This design was run with a modified .lib file in place of the original IHP SG13G2 PDK's. Gate delays, capacitances and power were changed (see the excerpt below), so these are not the results of the original IHP SG13G2. The PDK's .lef, .gds and wire RC files are unchanged.

<file path="config.mk">
export PLATFORM = ihp-sg13g2
export DESIGN_NAME = freq_meas8
export DESIGN_NICKNAME = d
export VERILOG_FILES = /design/src/rtl/freq_meas8.sv
export SDC_FILE = /design/constraint.sdc
export NUM_CORES = 1
export LEC_CHECK = 0
export ABC_CLOCK_PERIOD_IN_PS = 800
export BUFFER_PORTS_ARGS = -buffer_cell sg13g2_buf_2
export CORE_AREA = 18 18 81 84
export DETAILED_ROUTE_END_ITERATION = 10
export DIE_AREA = 0 0 99 102
export GPL_ROUTABILITY_DRIVEN = 0
export LIB_FILES = /design/modified/sg13g2_stdcell_typ_1p20V_25C.lib
export MAX_ROUTING_LAYER = Metal4
export PLACE_DENSITY = 0.73
export SETUP_SLACK_MARGIN = 0.15
export SLEW_MARGIN = 40
export SYNTH_ARGS = -nofsm -noshare
export SYNTH_HDL_FRONTEND = slang
export SYNTH_SLANG_ARGS = --single-unit
</file>
<file path="constraint.sdc">
create_clock -name clock -period 0.8 [get_ports clock]
set_input_delay 0 -clock clock [delete_from_list [all_inputs] [get_ports clock]]
set_output_delay 0 -clock clock [all_outputs]
set_load 0.05 [all_outputs]
</file>
<file path="src/rtl/freq_meas8.sv">
// Period meter: counts clock cycles between rising edges of the asynchronous clockin.
// Build option: PERIOD_AVG_EN reports the truncated mean of four consecutive periods.
module freq_meas8 (
  input  logic       clock,
  input  logic       reset_n,
  input  logic       clockin,
  output logic [7:0] dataout,
  output logic       valid,
  output logic       overflow
);

  typedef enum logic [1:0] {
    IDLE  = 2'd0,
    COUNT = 2'd1,
    OVF   = 2'd2
  } state_e;

  state_e     state_q;
  logic [2:0] sync_q;
  logic       edge_w;
  logic [1:0] edge_dly_q;
  logic       edge_act_w;
  logic [7:0] cnt_q;
  logic [7:0] cnt_d;
  logic [7:0] dataout_q;
  logic       valid_q;
  logic       overflow_q;

`ifdef PERIOD_AVG_EN
  logic [9:0] acc_q;
  logic [1:0] phase_q;
  logic [9:0] avg_sum_w;

  assign avg_sum_w = acc_q + {2'b00, cnt_q};
`endif

  // sync_q[1:0] is the two-flop synchronizer, sync_q[2] the edge-detect flop
  assign edge_w     = sync_q[1] & ~sync_q[2];
  // Two delay stages on the detected edge give valid on the 4th clock after sampling
  assign edge_act_w = edge_dly_q[1];

  always_ff @(posedge clock or negedge reset_n) begin
    if (!reset_n) begin
      sync_q     <= '0;
      edge_dly_q <= '0;
    end else begin
      sync_q     <= {sync_q[1:0], clockin};
      edge_dly_q <= {edge_dly_q[0], edge_w};
    end
  end

  always_comb begin
    cnt_d = cnt_q;
    if (edge_act_w)
      cnt_d = 8'd1;
    else if (cnt_q != 8'hFF)
      cnt_d = cnt_q + 8'd1;
  end

  always_ff @(posedge clock or negedge reset_n) begin
    if (!reset_n)
      cnt_q <= '0;
    else
      cnt_q <= cnt_d;
  end

  always_ff @(posedge clock or negedge reset_n) begin
    if (!reset_n) begin
      state_q    <= IDLE;
      dataout_q  <= '0;
      valid_q    <= 1'b0;
      overflow_q <= 1'b0;
`ifdef PERIOD_AVG_EN
      acc_q      <= '0;
      phase_q    <= '0;
`endif
    end else begin
      valid_q <= 1'b0;
      case (state_q)
        IDLE: begin
          if (edge_act_w)
            state_q <= COUNT;
        end
        COUNT: begin
          // An edge coinciding with saturation is a valid 255-cycle period
          if (edge_act_w) begin
`ifdef PERIOD_AVG_EN
            if (phase_q == 2'd3) begin
              dataout_q <= avg_sum_w[9:2];
              valid_q   <= 1'b1;
              acc_q     <= '0;
              phase_q   <= '0;
            end else begin
              acc_q   <= avg_sum_w;
              phase_q <= phase_q + 2'd1;
            end
`else
            dataout_q <= cnt_q;
            valid_q   <= 1'b1;
`endif
          end else if (cnt_q == 8'hFF) begin
            state_q    <= OVF;
            dataout_q  <= 8'hFF;
            valid_q    <= 1'b1;
            overflow_q <= 1'b1;
`ifdef PERIOD_AVG_EN
            acc_q      <= '0;
            phase_q    <= '0;
`endif
          end
        end
        OVF: begin
          // The edge leaving OVF closes an unmeasurable period, so it is not reported
          if (edge_act_w) begin
            state_q    <= COUNT;
            overflow_q <= 1'b0;
          end
        end
        default: state_q <= IDLE;
      endcase
    end
  end

  assign dataout  = dataout_q;
  assign valid    = valid_q;
  assign overflow = overflow_q;

endmodule

</file>
<file path="ihp-sg13g2_excerpts/config.mk">
# Excerpt of ihp-sg13g2/config.mk
# A value set with ?= is a default, which the design's own settings replace.
export DONT_USE_CELLS += \
sg13g2_lgcp_1 \
sg13g2_sighold \
sg13g2_slgcp_1 \
sg13g2_dfrbp_2
export MIN_ROUTING_LAYER    ?= Metal2
export MAX_ROUTING_LAYER    ?= Metal5
</file>
<file path="ihp-sg13g2_excerpts/tech.lef">
# Excerpt of ihp-sg13g2/lef/sg13g2_tech.lef
LAYER Metal2
  TYPE ROUTING ;
  DIRECTION VERTICAL ;
  PITCH 0.48 ;
  WIDTH 0.20 ;
END Metal2
LAYER Metal3
  TYPE ROUTING ;
  DIRECTION HORIZONTAL ;
  PITCH 0.42 ;
  WIDTH 0.20 ;
END Metal3
LAYER Metal4
  TYPE ROUTING ;
  DIRECTION VERTICAL ;
  PITCH 0.48 ;
  WIDTH 0.20 ;
END Metal4
LAYER Metal5
  TYPE ROUTING ;
  DIRECTION HORIZONTAL ;
  PITCH 0.42 ;
  WIDTH 0.20 ;
END Metal5
# Excerpt of ihp-sg13g2/lef/sg13g2_stdcell.lef
SITE CoreSite
  CLASS CORE ;
  SIZE 0.48 BY 3.78 ;
END CoreSite
</file>
<file path="ihp-sg13g2_excerpts/setRC.tcl">
# Excerpt of ihp-sg13g2/setRC.tcl
# kohm/um and pF/um, for estimates until the routed wires are extracted.
set_layer_rc -layer Metal2 -resistance 2.53519E-03 -capacitance 1.69121E-04
set_layer_rc -layer Metal3 -resistance 1.54329E-03 -capacitance 1.82832E-04
set_layer_rc -layer Metal4 -resistance 6.31424E-04 -capacitance 1.66454E-04
set_layer_rc -layer Metal5 -resistance 6.84051E-04 -capacitance 8.57431E-05
set_wire_rc -signal -resistance 2.07259E-03 -capacitance 1.73072E-04
set_wire_rc -clock -resistance 2.48603E-03 -capacitance 1.44812E-04
</file>
<file path="ihp-sg13g2_excerpts/modified/cells.lib">
/* modified .lib: these are not the original PDK's values */
/* An excerpt, not the whole library; the values are the modified ones that the flow read. Cells:
   for some kinds of gate, the type with the most total area after synthesis of run 1. It also
   covers part of the worst setup path after synthesis of run 1. Delay tables are given for some
   arcs of that path, cut to the rows and columns near its slews and loads. Of an arc's conditions,
   only those that set its delay on the path are kept. Further tables are examples, with their first
   few index points only. Other cells, attributes and tables are omitted. */
/* /design/modified/sg13g2_stdcell_typ_1p20V_25C.lib (modified) */
library (sg13g2_stdcell_typ_1p20V_25C) {
  delay_model : table_lookup;
  capacitive_load_unit (1,pf);
  leakage_power_unit : "1pW";
  time_unit : "1ns";
  voltage_unit : "1V";
  nom_voltage : 1.2;
  power_lut_template (POWER_7x7ds1) {
    variable_1 : input_transition_time;
    variable_2 : total_output_net_capacitance;
  }
  lu_table_template (TIMING_DELAY_7x7ds1) {
    variable_1 : input_net_transition;
    variable_2 : total_output_net_capacitance;
  }
  power_lut_template (passive_POWER_7x1ds1) {
    variable_1 : input_transition_time;
  }
  cell (sg13g2_a221oi_1) {
    area : 14.5152;
    cell_leakage_power : 238.363;
    pin (Y) {
      direction : "output";
      function : "!((A1*A2)+(B1*B2)+C1)";
      timing () {
        related_pin : "A1";
        timing_sense : negative_unate;
        timing_type : combinational;
        when : "(A2 * B1 * !B2 * !C1)";
        cell_rise (TIMING_DELAY_7x7ds1) {
          index_1 ("0.0186, 0.0966, 0.174");
          index_2 ("0.001, 0.0234");
          values ( \
            "0.0897036, 0.258174", \
            "0.113515, 0.283752", \
            "0.130041, 0.303033" \
          );
        }
      }
      internal_power () {
        related_pin : "C1";
        rise_power (POWER_7x7ds1) {
          index_1 ("0.0186, 0.0966");
          index_2 ("0.001, 0.0234, 0.039");
          values ( \
            "0.0030732, 0.00333087, 0.00333172", \
            "0.00295504, 0.00313379, 0.00316231" \
          );
        }
      }
    }
    pin (A1) {
      direction : "input";
      capacitance : 0.00237324;
      rise_capacitance : 0.002353;
      fall_capacitance : 0.00239348;
    }
    pin (A2) {
      direction : "input";
      capacitance : 0.00240198;
      rise_capacitance : 0.00244061;
      fall_capacitance : 0.00236335;
    }
    pin (B1) {
      direction : "input";
      capacitance : 0.00233962;
      rise_capacitance : 0.00233297;
      fall_capacitance : 0.00234628;
    }
    pin (B2) {
      direction : "input";
      capacitance : 0.00241647;
      rise_capacitance : 0.0024682;
      fall_capacitance : 0.00236475;
    }
    pin (C1) {
      direction : "input";
      capacitance : 0.00228472;
      rise_capacitance : 0.0023467;
      fall_capacitance : 0.00222274;
    }
  }
  cell (sg13g2_and4_1) {
    area : 14.5152;
    cell_leakage_power : 384.33;
    pin (X) {
      direction : "output";
      function : "(A*B*C*D)";
      timing () {
        related_pin : "B";
        timing_sense : positive_unate;
        timing_type : combinational;
        cell_rise (TIMING_DELAY_7x7ds1) {
          index_1 ("0.0186, 0.0966");
          index_2 ("0.001, 0.0234, 0.039");
          values ( \
            "0.145445, 0.240309, 0.29157", \
            "0.179032, 0.274221, 0.326021" \
          );
        }
      }
    }
    pin (A) {
      direction : "input";
      capacitance : 0.002038;
      rise_capacitance : 0.0020265;
      fall_capacitance : 0.0020495;
    }
    pin (B) {
      direction : "input";
      capacitance : 0.00214638;
      rise_capacitance : 0.00217602;
      fall_capacitance : 0.00211673;
    }
    pin (C) {
      direction : "input";
      capacitance : 0.00214242;
      rise_capacitance : 0.00218007;
      fall_capacitance : 0.00210477;
    }
    pin (D) {
      direction : "input";
      capacitance : 0.00214927;
      rise_capacitance : 0.00219504;
      fall_capacitance : 0.00210349;
    }
  }
  cell (sg13g2_buf_1) {
    area : 7.2576;
    cell_leakage_power : 208.499;
    pin (X) {
      direction : "output";
      function : "A";
    }
    pin (A) {
      direction : "input";
      capacitance : 0.00208232;
      rise_capacitance : 0.00210931;
      fall_capacitance : 0.00205533;
    }
  }
  cell (sg13g2_buf_4) {
    area : 14.5152;
    pin (X) {
      direction : "output";
      function : "A";
      timing () {
        related_pin : "A";
        timing_sense : positive_unate;
        timing_type : combinational;
        cell_rise (TIMING_DELAY_7x7ds1) {
          index_1 ("0.0186, 0.0966, 0.174");
          index_2 ("0.001, 0.0936");
          values ( \
            "0.0460608, 0.0952068", \
            "0.0731653, 0.12308", \
            "0.0923449, 0.143867" \
          );
        }
      }
    }
    pin (A) {
      direction : "input";
      capacitance : 0.00340598;
      rise_capacitance : 0.00355046;
      fall_capacitance : 0.0032615;
    }
  }
  cell (sg13g2_dfrbpq_1) {
    area : 48.9888;
    cell_leakage_power : 1158.87;
    pin (Q) {
      direction : "output";
      function : "IQ";
      timing () {
        related_pin : "CLK";
        timing_sense : non_unate;
        timing_type : rising_edge;
        cell_rise (TIMING_DELAY_7x7ds1) {
          index_1 ("0.0186, 0.0966");
          index_2 ("0.001, 0.0234");
          values ( \
            "0.12036, 0.170598", \
            "0.14929, 0.199971" \
          );
        }
      }
    }
    pin (CLK) {
      direction : "input";
      capacitance : 0.00224344;
      rise_capacitance : 0.00240517;
      fall_capacitance : 0.00205475;
      internal_power () {
        rise_power (passive_POWER_7x1ds1) {
          index_1 ("0.0186, 0.0966");
          values ( \
            "0.0132562, 0.0127926" \
          );
        }
      }
    }
    pin (D) {
      direction : "input";
      capacitance : 0.00114989;
      rise_capacitance : 0.00114172;
      fall_capacitance : 0.00115807;
    }
    pin (RESET_B) {
      direction : "input";
      capacitance : 0.00412019;
      rise_capacitance : 0.00412824;
      fall_capacitance : 0.00411349;
    }
    ff (IQ,IQN) {
      clear : "RESET_B'";
      clocked_on : "CLK";
      next_state : "D";
    }
  }
  cell (sg13g2_inv_1) {
    area : 5.4432;
    cell_leakage_power : 103.955;
    pin (Y) {
      direction : "output";
      function : "!(A)";
      timing () {
        related_pin : "A";
        timing_sense : negative_unate;
        timing_type : combinational;
        cell_rise (TIMING_DELAY_7x7ds1) {
          index_1 ("0.0186, 0.0966");
          index_2 ("0.001, 0.0234, 0.039");
          values ( \
            "0.020976, 0.0865948, 0.1307", \
            "0.0406301, 0.129927, 0.175789" \
          );
        }
      }
    }
    pin (A) {
      direction : "input";
      capacitance : 0.00312552;
      rise_capacitance : 0.00318193;
      fall_capacitance : 0.00306912;
    }
  }
  cell (sg13g2_nand2_2) {
    area : 10.8864;
    pin (Y) {
      direction : "output";
      function : "!(A*B)";
      timing () {
        related_pin : "A";
        timing_sense : negative_unate;
        timing_type : combinational;
        cell_fall (TIMING_DELAY_7x7ds1) {
          index_1 ("0.0186, 0.0966, 0.174");
          index_2 ("0.001, 0.0468");
          values ( \
            "0.0260935, 0.120778", \
            "0.0457443, 0.159692", \
            "0.0568318, 0.193492" \
          );
        }
      }
    }
    pin (A) {
      direction : "input";
      capacitance : 0.00508837;
      rise_capacitance : 0.00517264;
      fall_capacitance : 0.00500412;
    }
    pin (B) {
      direction : "input";
      capacitance : 0.00519895;
      rise_capacitance : 0.0054166;
      fall_capacitance : 0.00498129;
    }
  }
  cell (sg13g2_nand3_1) {
    area : 9.072;
    cell_leakage_power : 124.674;
    pin (Y) {
      direction : "output";
      function : "!(A*B*C)";
    }
    pin (A) {
      direction : "input";
      capacitance : 0.00262059;
      rise_capacitance : 0.00265332;
      fall_capacitance : 0.00258786;
    }
    pin (B) {
      direction : "input";
      capacitance : 0.00273864;
      rise_capacitance : 0.00283457;
      fall_capacitance : 0.0026427;
    }
    pin (C) {
      direction : "input";
      capacitance : 0.00271104;
      rise_capacitance : 0.00282123;
      fall_capacitance : 0.00260086;
    }
  }
  cell (sg13g2_nor2_1) {
    area : 7.2576;
    cell_leakage_power : 225.552;
    pin (Y) {
      direction : "output";
      function : "!(A+B)";
      timing () {
        related_pin : "A";
        timing_sense : negative_unate;
        timing_type : combinational;
        cell_rise (TIMING_DELAY_7x7ds1) {
          index_1 ("0.0186, 0.0966");
          index_2 ("0.001, 0.0234, 0.039");
          values ( \
            "0.0364947, 0.150438, 0.228546", \
            "0.0570812, 0.177515, 0.255885" \
          );
        }
      }
      internal_power () {
        related_pin : "B";
        rise_power (POWER_7x7ds1) {
          index_1 ("0.0186, 0.0966, 0.174");
          index_2 ("0.001, 0.0234");
          values ( \
            "0.00264085, 0.00313479", \
            "0.00254223, 0.00283533", \
            "0.0027244, 0.00280918" \
          );
        }
      }
    }
    pin (A) {
      direction : "input";
      capacitance : 0.00218929;
      rise_capacitance : 0.00216877;
      fall_capacitance : 0.00220981;
    }
    pin (B) {
      direction : "input";
      capacitance : 0.00210172;
      rise_capacitance : 0.00215479;
      fall_capacitance : 0.00204864;
    }
  }
  cell (sg13g2_o21ai_1) {
    area : 9.072;
    cell_leakage_power : 324.198;
    pin (Y) {
      direction : "output";
      function : "!((A1+A2)*B1)";
      timing () {
        related_pin : "A1";
        timing_sense : negative_unate;
        timing_type : combinational;
        cell_rise (TIMING_DELAY_7x7ds1) {
          index_1 ("0.0186, 0.0966");
          index_2 ("0.001, 0.0234, 0.039");
          values ( \
            "0.0441154, 0.147594, 0.218449", \
            "0.0629299, 0.168981, 0.240024" \
          );
        }
      }
    }
    pin (A1) {
      direction : "input";
      capacitance : 0.0030344;
      rise_capacitance : 0.00311776;
      fall_capacitance : 0.00295103;
    }
    pin (A2) {
      direction : "input";
      capacitance : 0.00300654;
      rise_capacitance : 0.00317479;
      fall_capacitance : 0.00283829;
    }
    pin (B1) {
      direction : "input";
      capacitance : 0.00288867;
      rise_capacitance : 0.00296966;
      fall_capacitance : 0.00280768;
    }
  }
  cell (sg13g2_or2_1) {
    area : 9.072;
    cell_leakage_power : 324.004;
    pin (X) {
      direction : "output";
      function : "(A+B)";
      timing () {
        related_pin : "A";
        timing_sense : positive_unate;
        timing_type : combinational;
        cell_rise (TIMING_DELAY_7x7ds1) {
          index_1 ("0.0186, 0.0966");
          index_2 ("0.001, 0.0234");
          values ( \
            "0.0529847, 0.115001", \
            "0.0879186, 0.150426" \
          );
        }
      }
    }
    pin (A) {
      direction : "input";
      capacitance : 0.00249344;
      rise_capacitance : 0.00248389;
      fall_capacitance : 0.00250297;
    }
    pin (B) {
      direction : "input";
      capacitance : 0.00232009;
      rise_capacitance : 0.00237245;
      fall_capacitance : 0.00226772;
    }
  }
  cell (sg13g2_xnor2_1) {
    area : 14.5152;
    cell_leakage_power : 266.831;
    pin (Y) {
      direction : "output";
      function : "!(A^B)";
      timing () {
        related_pin : "A";
        timing_sense : non_unate;
        timing_type : combinational;
        cell_rise (TIMING_DELAY_7x7ds1) {
          index_1 ("0.0186, 0.0966");
          index_2 ("0.001, 0.0234, 0.039");
          values ( \
            "0.0549401, 0.188279, 0.27911", \
            "0.0827572, 0.220769, 0.311968" \
          );
        }
      }
    }
    pin (A) {
      direction : "input";
      capacitance : 0.004385;
      rise_capacitance : 0.00441088;
      fall_capacitance : 0.00435911;
    }
    pin (B) {
      direction : "input";
      capacitance : 0.00396888;
      rise_capacitance : 0.0039855;
      fall_capacitance : 0.00395227;
    }
  }
}
</file>
Results with the modified .lib:
* The excerpt's cells in the synthesized netlist of run 1
** Cells by type
- dfrbpq_1 :: count 25, total area 1224.7 um^2
- nor2_1 :: count 20, total area 145.2 um^2
- a221oi_1 :: count 7, total area 101.6 um^2
- nand3_1 :: count 7, total area 63.5 um^2
- and4_1 :: count 3, total area 43.5 um^2
- o21ai_1 :: count 3, total area 27.2 um^2
- buf_1 :: count 3, total area 21.8 um^2
- inv_1 :: count 4, total area 21.8 um^2
- or2_1 :: count 2, total area 18.1 um^2
- buf_4 :: count 1, total area 14.5 um^2
- xnor2_1 :: count 1, total area 14.5 um^2
- nand2_2 :: count 1, total area 10.9 um^2
- types not in the excerpt (11) :: count 29, total area 281.2 um^2
- all cells :: count 106, total area 1988.5 um^2

* Worst setup path after synthesis of run 1, arc by arc
OpenSTA, ideal clock, no wires.
** Start of the path
- Kind :: register -> register
- Clock arrival at the launching flip-flop :: 0.0000 ns
** Arcs
- dfrbpq_1 :: timing arc CLK->Q, transitions rise->rise, input slew 0.0000 ns, load 0.0189 pF, cell delay 0.1536 ns
- and4_1 :: timing arc B->X, transitions rise->rise, input slew 0.0662 ns, load 0.0057 pF, cell delay 0.1860 ns
- buf_4 :: timing arc A->X, transitions rise->rise, input slew 0.0565 ns, load 0.0288 pF, cell delay 0.0741 ns
- nand2_2 :: timing arc A->Y, transitions rise->fall, input slew 0.0304 ns, load 0.0168 pF, cell delay 0.0627 ns
- a221oi_1 :: timing arc A1->Y, transitions fall->rise, input slew 0.0590 ns, load 0.0011 pF, cell delay 0.1031 ns
** End of the path
- Arrival time :: 0.5795 ns
- Data required time :: 0.6978 ns
- Slack :: 0.1183 ns

Results with the modified .lib:
==> impl_metrics.ini, run 1 <==
[min_path]
hp-class = in2async

[clock_tree]
numCtsBuffers = 5
h-tree-depth = 2
clock-sinks = 25
path_clk_slew_ns = 0.04
cts_tree = done
cts_buffer_depth = 2
root_buffer = buf_2
worstSkewPairLatency_ns = 0.12

[worst_setup_path]
end_kind = flip-flop
worstSetupStartpointType = flip-flop
arrival_ns = 0.74
critical_path_class = reg2reg
critPathRequiredTime_ns = 0.81
crit_buf_inv = 2
cp_cell_sequence = buf_1 -> nand4_1 -> buf_2 -> or2_1 -> a221oi_1
worst_path_dominant_cell_family = simple AND/OR/NAND/NOR gates
cp_slowest_stage_delay_ns = 0.15
worstPathMaxFanout = 3
cpMaxStageDelayCell = dfrbpq_2

[timing]
hold_viol_final = 0
rsz0062_at_grt = true
slew_headroom_pct = 94.61
skew_ns = 0.004315
timing.final.crit_share_pct = 91.69
tightest_slew_ns = 0.1352
max_freq_ghz = 1.363
setup_viol = 0
layout_min_cycle_time_ns = 0.7335
drv_fanout = 0
drv_slew = 0
final.setup.tns_ns = 0

[synthesis]
synth_ff_type = dfrbpq_1
syn-instance-count = 106
yosys-top-cells-area = dfrbpq_1, nor2_1, a221oi_1, nand3_1, a21oi_1
ys_types = 23
syn_area_um2 = 1989
synth_common_cells = dfrbpq_1, nor2_1, a221oi_1, nand3_1
syn_area_per_cell_um2 = 18.76
yosysTopAreaCell = dfrbpq_1
synth_most_common_cell = dfrbpq_1
ys_ff_latch = 25
yosysSeqAreaShare_pct = 61.59
yosys_warnings = 1
netlist.area_leader.share_pct = 61.59
syn_nets = 109

[outcome]
status = finished clean

[floorplanning]
taps = 0
dieArea_um2 = 10100
core_area_um2 = 4010
ios = 13
die_y_um = 102
rows = 17
chipWidth_um = 99
initial_core_util_pct = 49.59

[place]
dpl-instance-area_um2 = 2170
dp_cells = 128
hpwl_um = 2308
port_buffers = 12

[pwr]
power.density_nw_per_um2 = 1314
worst_ir_drop_vdd_mv = 9.200
leakage_nw = 265.7

[detailed_routing]
avgViaCountPerCell = 6.364
routed_wl_um = 3421
vias = 961
ant_nets = 0
drt-pass1-iter-count = 4
drtIter0Drc = 65
routedWlPerCell_um = 22.66
drc_errors = 0

[cells_and_area]
fin_util_pct = 61.45
fin_cells = 151
drive_gt1_share_pct = 26.49
multi_input_area_um2 = 727.6
nFillCells = 189
ff_latch_area_um2 = 1234
stdcell_area_um2 = 2464
nNetsFinal = 153
num_antenna_cells = 0
syn_to_final_growth_pct = 23.91

[global_route]
grt.overflow.total = 0
grt_usage_pct = 6.638
first_global_vias = 929
grt_max_degree = 9
grt_first_pass_wirelength_um = 5349
antenna_found_initial = 0

[run]
drv_cap = 0
[sequential cells by signal (all words and copies together) (netlist names)]
| signal | cells |
|---|---|
| cnt_q | 8 |
| dataout | 8 |
| edge_dly_q | 2 |
| overflow | 1 |
| state_q | 2 |
| sync_q | 3 |
| valid | 1 |
[repair_timing]
item,CTS,global route
endpoints found under the setup margin,20,20
pin swaps,12,9
hold buffers,1,0
hold endpoints to repair,1,0
setup buffers,12,2
gates resized for setup,5,12
[area by class of cell]
cell class / instances / area share (%)
flip-flops and latches: 25 / 50.07
clock buffers: 8 / 2.946
multi-input cells: 72 / 29.53
inverters: 4 / 0.8837
repair buffers: 42 / 16.57
[metal layers]
layer	wire, um	track usage (%)	vias to the layer above
Metal1	-	-	484
Metal2	1925	12.46	450
Metal3	1400	7.284	27
Metal4	95	0	0
Metal5	0	-	-
[cells by family (layout without fill, tap and decap cells)]
logic type,after synthesis,after routing,share of synthesized area [%]
and+or+nand+nor,52,52,23.18
DFF,25,25,61.59
AOI/OAI and AO/OA,19,19,11.13
buffers and inverters,9,54,3.376
xor gates and xnor gates,1,1,0.7300
[cell usage in the layout (no fill, tap or decap), drive strengths merged]
master	count
a221oi	7
xnor2	1
or2	2
nor2b	5
nand2b	1
and4	3
nor2	20
nand4	2
dfrbpq	25
a21o	2
a21oi	5
buf	49
nand2	6
nand3b	2
nand3	7
dlygate4sd3	1
o21ai	3
a22oi	2
inv	4
or4	1
nor3	3
[power breakdown]
| group | internal, mW | total [mW] | switching, mW |
|---|---|---|---|
| clock | 0.165 | 0.388 | 0.223 |
| combinational | 0.210 | 0.506 | 0.296 |
| sequential | 2.28 | 2.34 | 0.0644 |
| total | 2.66 | 3.24 | 0.582 |
[stage by stage]
step                power, mW  hold WS [ns]  worst slack (ns)
floorplan               2.605       0.02482            0.1388
finish                  3.239       0.02873           0.06647
detailed placement      2.744       0.06237           0.04245
global route            3.366       0.01884           0.03219
CTS                     3.194       0.02364           0.09224
global placement        2.722       0.06209           0.06195
[worst paths after layout]
path / startpoint / endpoint / slack [ns] / cells past startpoint
max: cnt_q[3] / cnt_q[6] / 0.07 / 5
min in group clock: sync_q[0] / sync_q[1] / 0.15 / 0
min reg2reg: sync_q[0] / sync_q[1] / 0.15 / 0
max in group asynchronous: reset_n / dataout[7] / 0.61 / 2
min: reset_n / cnt_q[2] / 0.03 / 1
max reg2reg: cnt_q[3] / cnt_q[6] / 0.07 / 5
(Power assumes the default switching activity.)
==> run 2, diff against run 1 <==
--- a/config.mk
+++ b/config.mk
@@ -5,11 +5,11 @@
 export SDC_FILE = /design/constraint.sdc
 export NUM_CORES = 1
 export LEC_CHECK = 0
-export ABC_CLOCK_PERIOD_IN_PS = 800
+export ABC_CLOCK_PERIOD_IN_PS = 950
 export BUFFER_PORTS_ARGS = -buffer_cell sg13g2_buf_2
-export CORE_AREA = 18 18 81 84
+export CORE_AREA = 20 20 83 86
 export DETAILED_ROUTE_END_ITERATION = 10
-export DIE_AREA = 0 0 99 102
+export DIE_AREA = 0 0 103 106
 export GPL_ROUTABILITY_DRIVEN = 0
 export LIB_FILES = /design/modified/sg13g2_stdcell_typ_1p20V_25C.lib
 export MAX_ROUTING_LAYER = Metal4
==> constraint.sdc (replaced) <==
create_clock -name clock -period 0.95 [get_ports clock]
set_input_delay 0 -clock clock [delete_from_list [all_inputs] [get_ports clock]]
set_output_delay 0 -clock clock [all_outputs]
set_load 0.05 [all_outputs]
Results with the modified .lib:
==> run 2 against run 1 <==
  * Die area is 8.1% higher
  * Maximum frequency shrank 5.3%
  * Design area fell by 7.3%
  * Non-clock buffer count decreased by 13
  * Count of clock-buffer cells in the layout is the same
  * Via count is 5.0% lower
  * Hold slack better by 0.12 ns
  * Sequential power down 15%
  * Cell count fell by 8.6%
  * Routed wire length is 1.9% lower
  * Global-route usage down 0.60 points
  * Worst setup slack improved by 0.11 ns
==> impl_metrics.ini, run 2 (synthesis results as in run 1) <==
[worst_setup_path]
critPathRequiredTime_ns = 0.98
arrival_ns = 0.81
worstPathMaxFanout = 7
worstSetupStartpointType = flip-flop
critical_path_class = reg2reg
end_kind = flip-flop

[detailed_routing]
routedWlPerCell_um = 24.33
vias = 913
drtIter0Drc = 57
routed_wl_um = 3357
avgViaCountPerCell = 6.616
drc_errors = 0
ant_nets = 0
drt-pass1-iter-count = 4

[place]
dp_cells = 122
dpl-instance-area_um2 = 2117
dp_slack_ns = 0.09392
hpwl_um = 2328
port_buffers = 12

[global_route]
grt_max_degree = 9
grt_first_pass_wirelength_um = 4924
grt.overflow.total = 0
first_global_vias = 822
grt_usage_pct = 6.037
antenna_found_initial = 0

[cells_and_area]
stdcell_area_um2 = 2284
syn_to_final_growth_pct = 14.87
drive_gt1_share_pct = 21.74
final_cell_mix = nor2_1, buf_2, dfrbpq_1
nNetsFinal = 140
fin_cells = 138
num_antenna_cells = 0

[timing]
max_freq_ghz = 1.290
drv_slew = 0
skew_ns = 0.007186
rsz0062_at_grt = false
timing.final.crit_share_pct = 81.58
hold_viol_final = 0
layout_min_cycle_time_ns = 0.7750
slew_headroom_pct = 93.98
tightest_slew_ns = 0.1510
drv_fanout = 0
final.setup.tns_ns = 0
setup_viol = 0
finalWorstSetupSlack_ns = 0.1750

[clock_tree]
h-tree-depth = 2
path_clk_slew_ns = 0.04
root_buffer = buf_2
clock-sinks = 25
worstSkewPairLatency_ns = 0.12
numCtsBuffers = 5
cts_tree = done
cts_buffer_depth = 2

[floorplanning]
chipWidth_um = 103
ios = 13
die_y_um = 106
core_area_um2 = 3774
initial_core_util_pct = 52.69
rows = 16
taps = 0
dieArea_um2 = 10920

[pwr]
worst_ir_drop_vdd_mv = 12.63
leakage_nw = 249.0
finalPower_mw = 2.630
power.density_nw_per_um2 = 1152

[run]
drv_cap = 0

[min_path]
hp-class = reg2reg

[outcome]
status = finished clean
-- run 2: changes by cell type in the layout (fill, tap and decap cells not counted), moves of 2 or more --
| cell | before | now |
|---|---|---|
| nor3_1 | 1 | 3 |
| dfrbpq_2 | 5 | 7 |
| buf_1 | 21 | 15 |
| buf_8 | 4 | 0 |
| nor3_2 | 2 | 0 |
| buf_2 | 24 | 20 |
| dfrbpq_1 | 20 | 18 |
-- run 2: final cells by class --
cell class	instances	area, um^2
multi-input combinational	72	702.2
sequential	25	1237
inverter	4	21.77
fill	184	1490
clock buffer	8	72.58
timing repair buffer	29	250.4
-- run 2: power breakdown --
| group | switching [mW] | total, mW | internal [mW] |
|---|---|---|---|
| Combinational | 0.188 | 0.296 | 0.107 |
| Clock | 0.191 | 0.331 | 0.139 |
| Sequential | 0.0811 | 2.00 | 1.92 |
| Total | 0.461 | 2.63 | 2.17 |
-- run 2: worst max-delay path: stages (launching register included) --
cell and delay (ns):
dfrbpq_2 0.17, and4_2 0.24, buf_1 0.06, and4_1 0.17, nor3_1 0.05
-- run 2: worst paths after layout --
| check | from | end | slack (ns) | depth (start not counted) |
|---|---|---|---|---|
| max | cnt_q[0] | cnt_q[5] | 0.18 | 4 |
| min | edge_dly_q[0] | edge_dly_q[1] | 0.15 | 0 |
| max reg2reg | cnt_q[0] | cnt_q[5] | 0.18 | 4 |
| min reg2reg | edge_dly_q[0] | edge_dly_q[1] | 0.15 | 0 |
| max in group asynchronous | reset_n | dataout[2] | 0.43 | 4 |
| min in group asynchronous | reset_n | sync_q[1] | 0.24 | 2 |
-- run 2: per-stage QoR --
step	util, %	hold WS [ns]
2_1_floorplan	-	0.02482
3_3_place_gp	56.11	0.06318
3_5_place_dp	56.11	0.06230
4_1_cts	59.09	0.004344
5_1_grt	60.53	0.1544
6_report	60.53	0.1518
-- run 2: repair_timing --
item                       4_1_cts  5_1_grt
setup endpoints to repair        9       12
hold buffers                     1        1
gates resized for setup          1        8
pin swaps                        1        2
setup buffers                    3        3
hold endpoints to repair         1        3
-- run 2: layer usage --
metal	vias up	track usage (%)	wire [um]
Metal5	-	-	0
Metal1	455	-	-
Metal2	410	10.94	1754
Metal3	48	6.221	1389
Metal4	0	0.8736	212
==> run 3, diff against run 2 <==
--- a/config.mk
+++ b/config.mk
@@ -5,7 +5,8 @@
 export SDC_FILE = /design/constraint.sdc
 export NUM_CORES = 1
 export LEC_CHECK = 0
-export ABC_CLOCK_PERIOD_IN_PS = 950
+export ABC_AREA = 1
+export ABC_CLOCK_PERIOD_IN_PS = 800
 export BUFFER_PORTS_ARGS = -buffer_cell sg13g2_buf_2
 export CORE_AREA = 20 20 83 86
 export DETAILED_ROUTE_END_ITERATION = 10
@@ -13,7 +14,7 @@
 export GPL_ROUTABILITY_DRIVEN = 0
 export LIB_FILES = /design/modified/sg13g2_stdcell_typ_1p20V_25C.lib
 export MAX_ROUTING_LAYER = Metal4
-export PLACE_DENSITY = 0.73
+export PLACE_DENSITY = 0.69
 export SETUP_SLACK_MARGIN = 0.15
 export SLEW_MARGIN = 40
 export SYNTH_ARGS = -nofsm -noshare
==> constraint.sdc (replaced) <==
create_clock -name clock -period 0.8 [get_ports clock]
set_input_delay 0 -clock clock [delete_from_list [all_inputs] [get_ports clock]]
set_output_delay 0 -clock clock [all_outputs]
set_load 0.05 [all_outputs]
Results with the modified .lib:
==> run 3 against run 2 <==
  * Design area is 1.8% lower
  * Largest cell class unchanged
  * Core utilization is 1.1 points lower
  * Largest power group unchanged
  * Power up 17%
  * Synthesized cell count is 5.7% lower
  * Register-to-register slack got worse by 0.15 ns
  * Worst setup slack got worse by 0.15 ns
  * Hold slack worse by 0.12 ns
  * Global-route usage shrank 0.20 points
==> impl_metrics.ini, run 3 <==
[timing]
skew_ns = 0.006805
hold_viol_final = 0
drv_slew = 0
whs_ns = 0.03545
setup_viol = 0
rsz0062_at_grt = true
slew_headroom_pct = 94.54
finalWorstSetupSlack_ns = 0.02191
tightest_slew_ns = 0.1368
timing.final.crit_share_pct = 97.26
layout_min_cycle_time_ns = 0.7781
drv_fanout = 0
max_freq_ghz = 1.285

[run]
drv_cap = 0

[synthesis]
synth_common_cells = dfrbpq_1, inv_1, nand2_1, nor2_1, o21ai_1
syn_area_um2 = 1829
yosysTopAreaCell = dfrbpq_1
netlist.area_leader.share_pct = 66.96
ys_ff_latch = 25
syn-instance-count = 100
yosys-top-cells-area = dfrbpq_1, inv_1, o21ai_1, a21oi_1, nand2_1
synth_ff_type = dfrbpq_1
yosysSeqAreaShare_pct = 66.96
synth_most_common_cell = dfrbpq_1
ys_types = 14
syn_area_per_cell_um2 = 18.29
yosys_warnings = 1
syn_nets = 103

[pwr]
power.density_nw_per_um2 = 1371
finalPower_mw = 3.075
worst_ir_drop_vdd_mv = 11.46
leakage_nw = 249.2

[clock_tree]
worstSkewPairLatency_ns = 0.12
root_buffer = buf_2
clock-sinks = 25
h-tree-depth = 2
numCtsBuffers = 5
cts_tree = done
path_clk_slew_ns = 0.05
cts_buffer_depth = 2

[floorplanning]
initial_core_util_pct = 48.46
rows = 16
ios = 13
taps = 0
core_area_um2 = 3774
die_y_um = 106
chipWidth_um = 103
dieArea_um2 = 10920

[detailed_routing]
drt-pass1-iter-count = 4
vias = 759
ant_nets = 0
drtIter0Drc = 39
routed_wl_um = 2925
drc_errors = 0
avgViaCountPerCell = 5.500
routedWlPerCell_um = 21.20

[cells_and_area]
syn_to_final_growth_pct = 22.62
final_cell_mix = dfrbpq_1, buf_2, inv_1
fin_util_pct = 59.42
drive_gt1_share_pct = 33.33
fin_cells = 138
final_common_cell = dfrbpq_1
nNetsFinal = 140
num_antenna_cells = 0

[global_route]
grtUsagemetal4_pct = 0
grt.overflow.total = 0
top_usage_layer = Metal2
grt_usage_pct = 5.834
antenna_found_initial = 0
grt_first_pass_wirelength_um = 4759
use_metal3_pct = 6.386
metal2_usage_pct = 10.90
first_global_vias = 785
grt_max_degree = 9

[worst_setup_path]
end_kind = flip-flop
cp_slowest_stage_delay_ns = 0.15
worstSetupStartpointType = flip-flop
arrival_ns = 0.80
critical_path_class = reg2reg
cp_cell_sequence = nand2_2 -> nor3_2 -> nand3_1 -> nor3_2 -> nand2_2 -> buf_1 -> o21ai_1
worstPathMaxFanout = 4
critPathRequiredTime_ns = 0.83
cpMaxStageDelayCell = dfrbpq_2

[place]
port_buffers = 12
dp_cells = 119
dp_slack_ns = -0.03287
hpwl_um = 2041

[outcome]
status = finished clean

[min_path]
hp-class = in2async
run 3: timing repair:
action / 4_1_cts / 5_1_grt
resized for setup: 4 / 14
hold endpoints to repair: 1 / 0
setup endpoints to repair: 20 / 20
pin swaps: 5 / 6
hold buffers: 1 / 0
setup buffers: 8 / 2
run 3: worst max-delay path: cells and delay by family, from the launching register on:
kind            cells  cell delay [ns]
compound gates      1             0.02
simple gates        5             0.45
buf+inv             1             0.06
flops               1             0.15
run 3: worst paths after layout:
check | from | end | slack [ns] | depth (start not counted)
hold / removal | reset_n | sync_q[1] | 0.04 | 1
min in group clock | edge_dly_q[0] | edge_dly_q[1] | 0.15 | 0
max in group asynchronous | reset_n | cnt_q[0] | 0.60 | 2
setup / recovery | cnt_q[1] | cnt_q[6] | 0.02 | 7
hold reg to reg | edge_dly_q[0] | edge_dly_q[1] | 0.15 | 0
setup reg to reg | cnt_q[1] | cnt_q[6] | 0.02 | 7
run 3: per-layer routing:
layer	share of wire, %	wire length, um
Metal5	0	0
Metal4	1.5	44
Metal3	44	1289
Metal2	54	1591
run 3: cell type report:
type                            count  area [um^2]
Fill cell                         198         1531
Sequential cell                    25         1230
Multi-Input combinational cell     56        560.7
Timing Repair Buffer               30        274.0
Inverter                           19        105.2
Clock buffer                        8        72.58
run 3: kinds of logic (layout without fill, tap and decap cells):
logic type / count (synthesis) / count (layout) / share of synthesized area, %
compound gates: 19 / 19 / 9.623
flops: 25 / 25 / 66.96
simple gates: 37 / 37 / 17.76
buf+inv: 19 / 57 / 5.655
run 3: per-stage QoR:
| step | cell area, um^2 | setup TNS, ns |
|---|---|---|
| 3_5_place_dp | 1992 | -0.1394 |
| 5_1_grt | 2243 | -0.5646 |
| 2_1_floorplan | 1831 | 0 |
| 4_1_cts | 2159 | 0 |
| 6_report | 2243 | 0 |
| 3_3_place_gp | 1992 | 0 |
run 3: report_power, final:
| part | switching, mW | internal [mW] |
|---|---|---|
| clock network | 0.226 | 0.165 |
| registers | 0.0513 | 2.24 |
| logic | 0.270 | 0.124 |
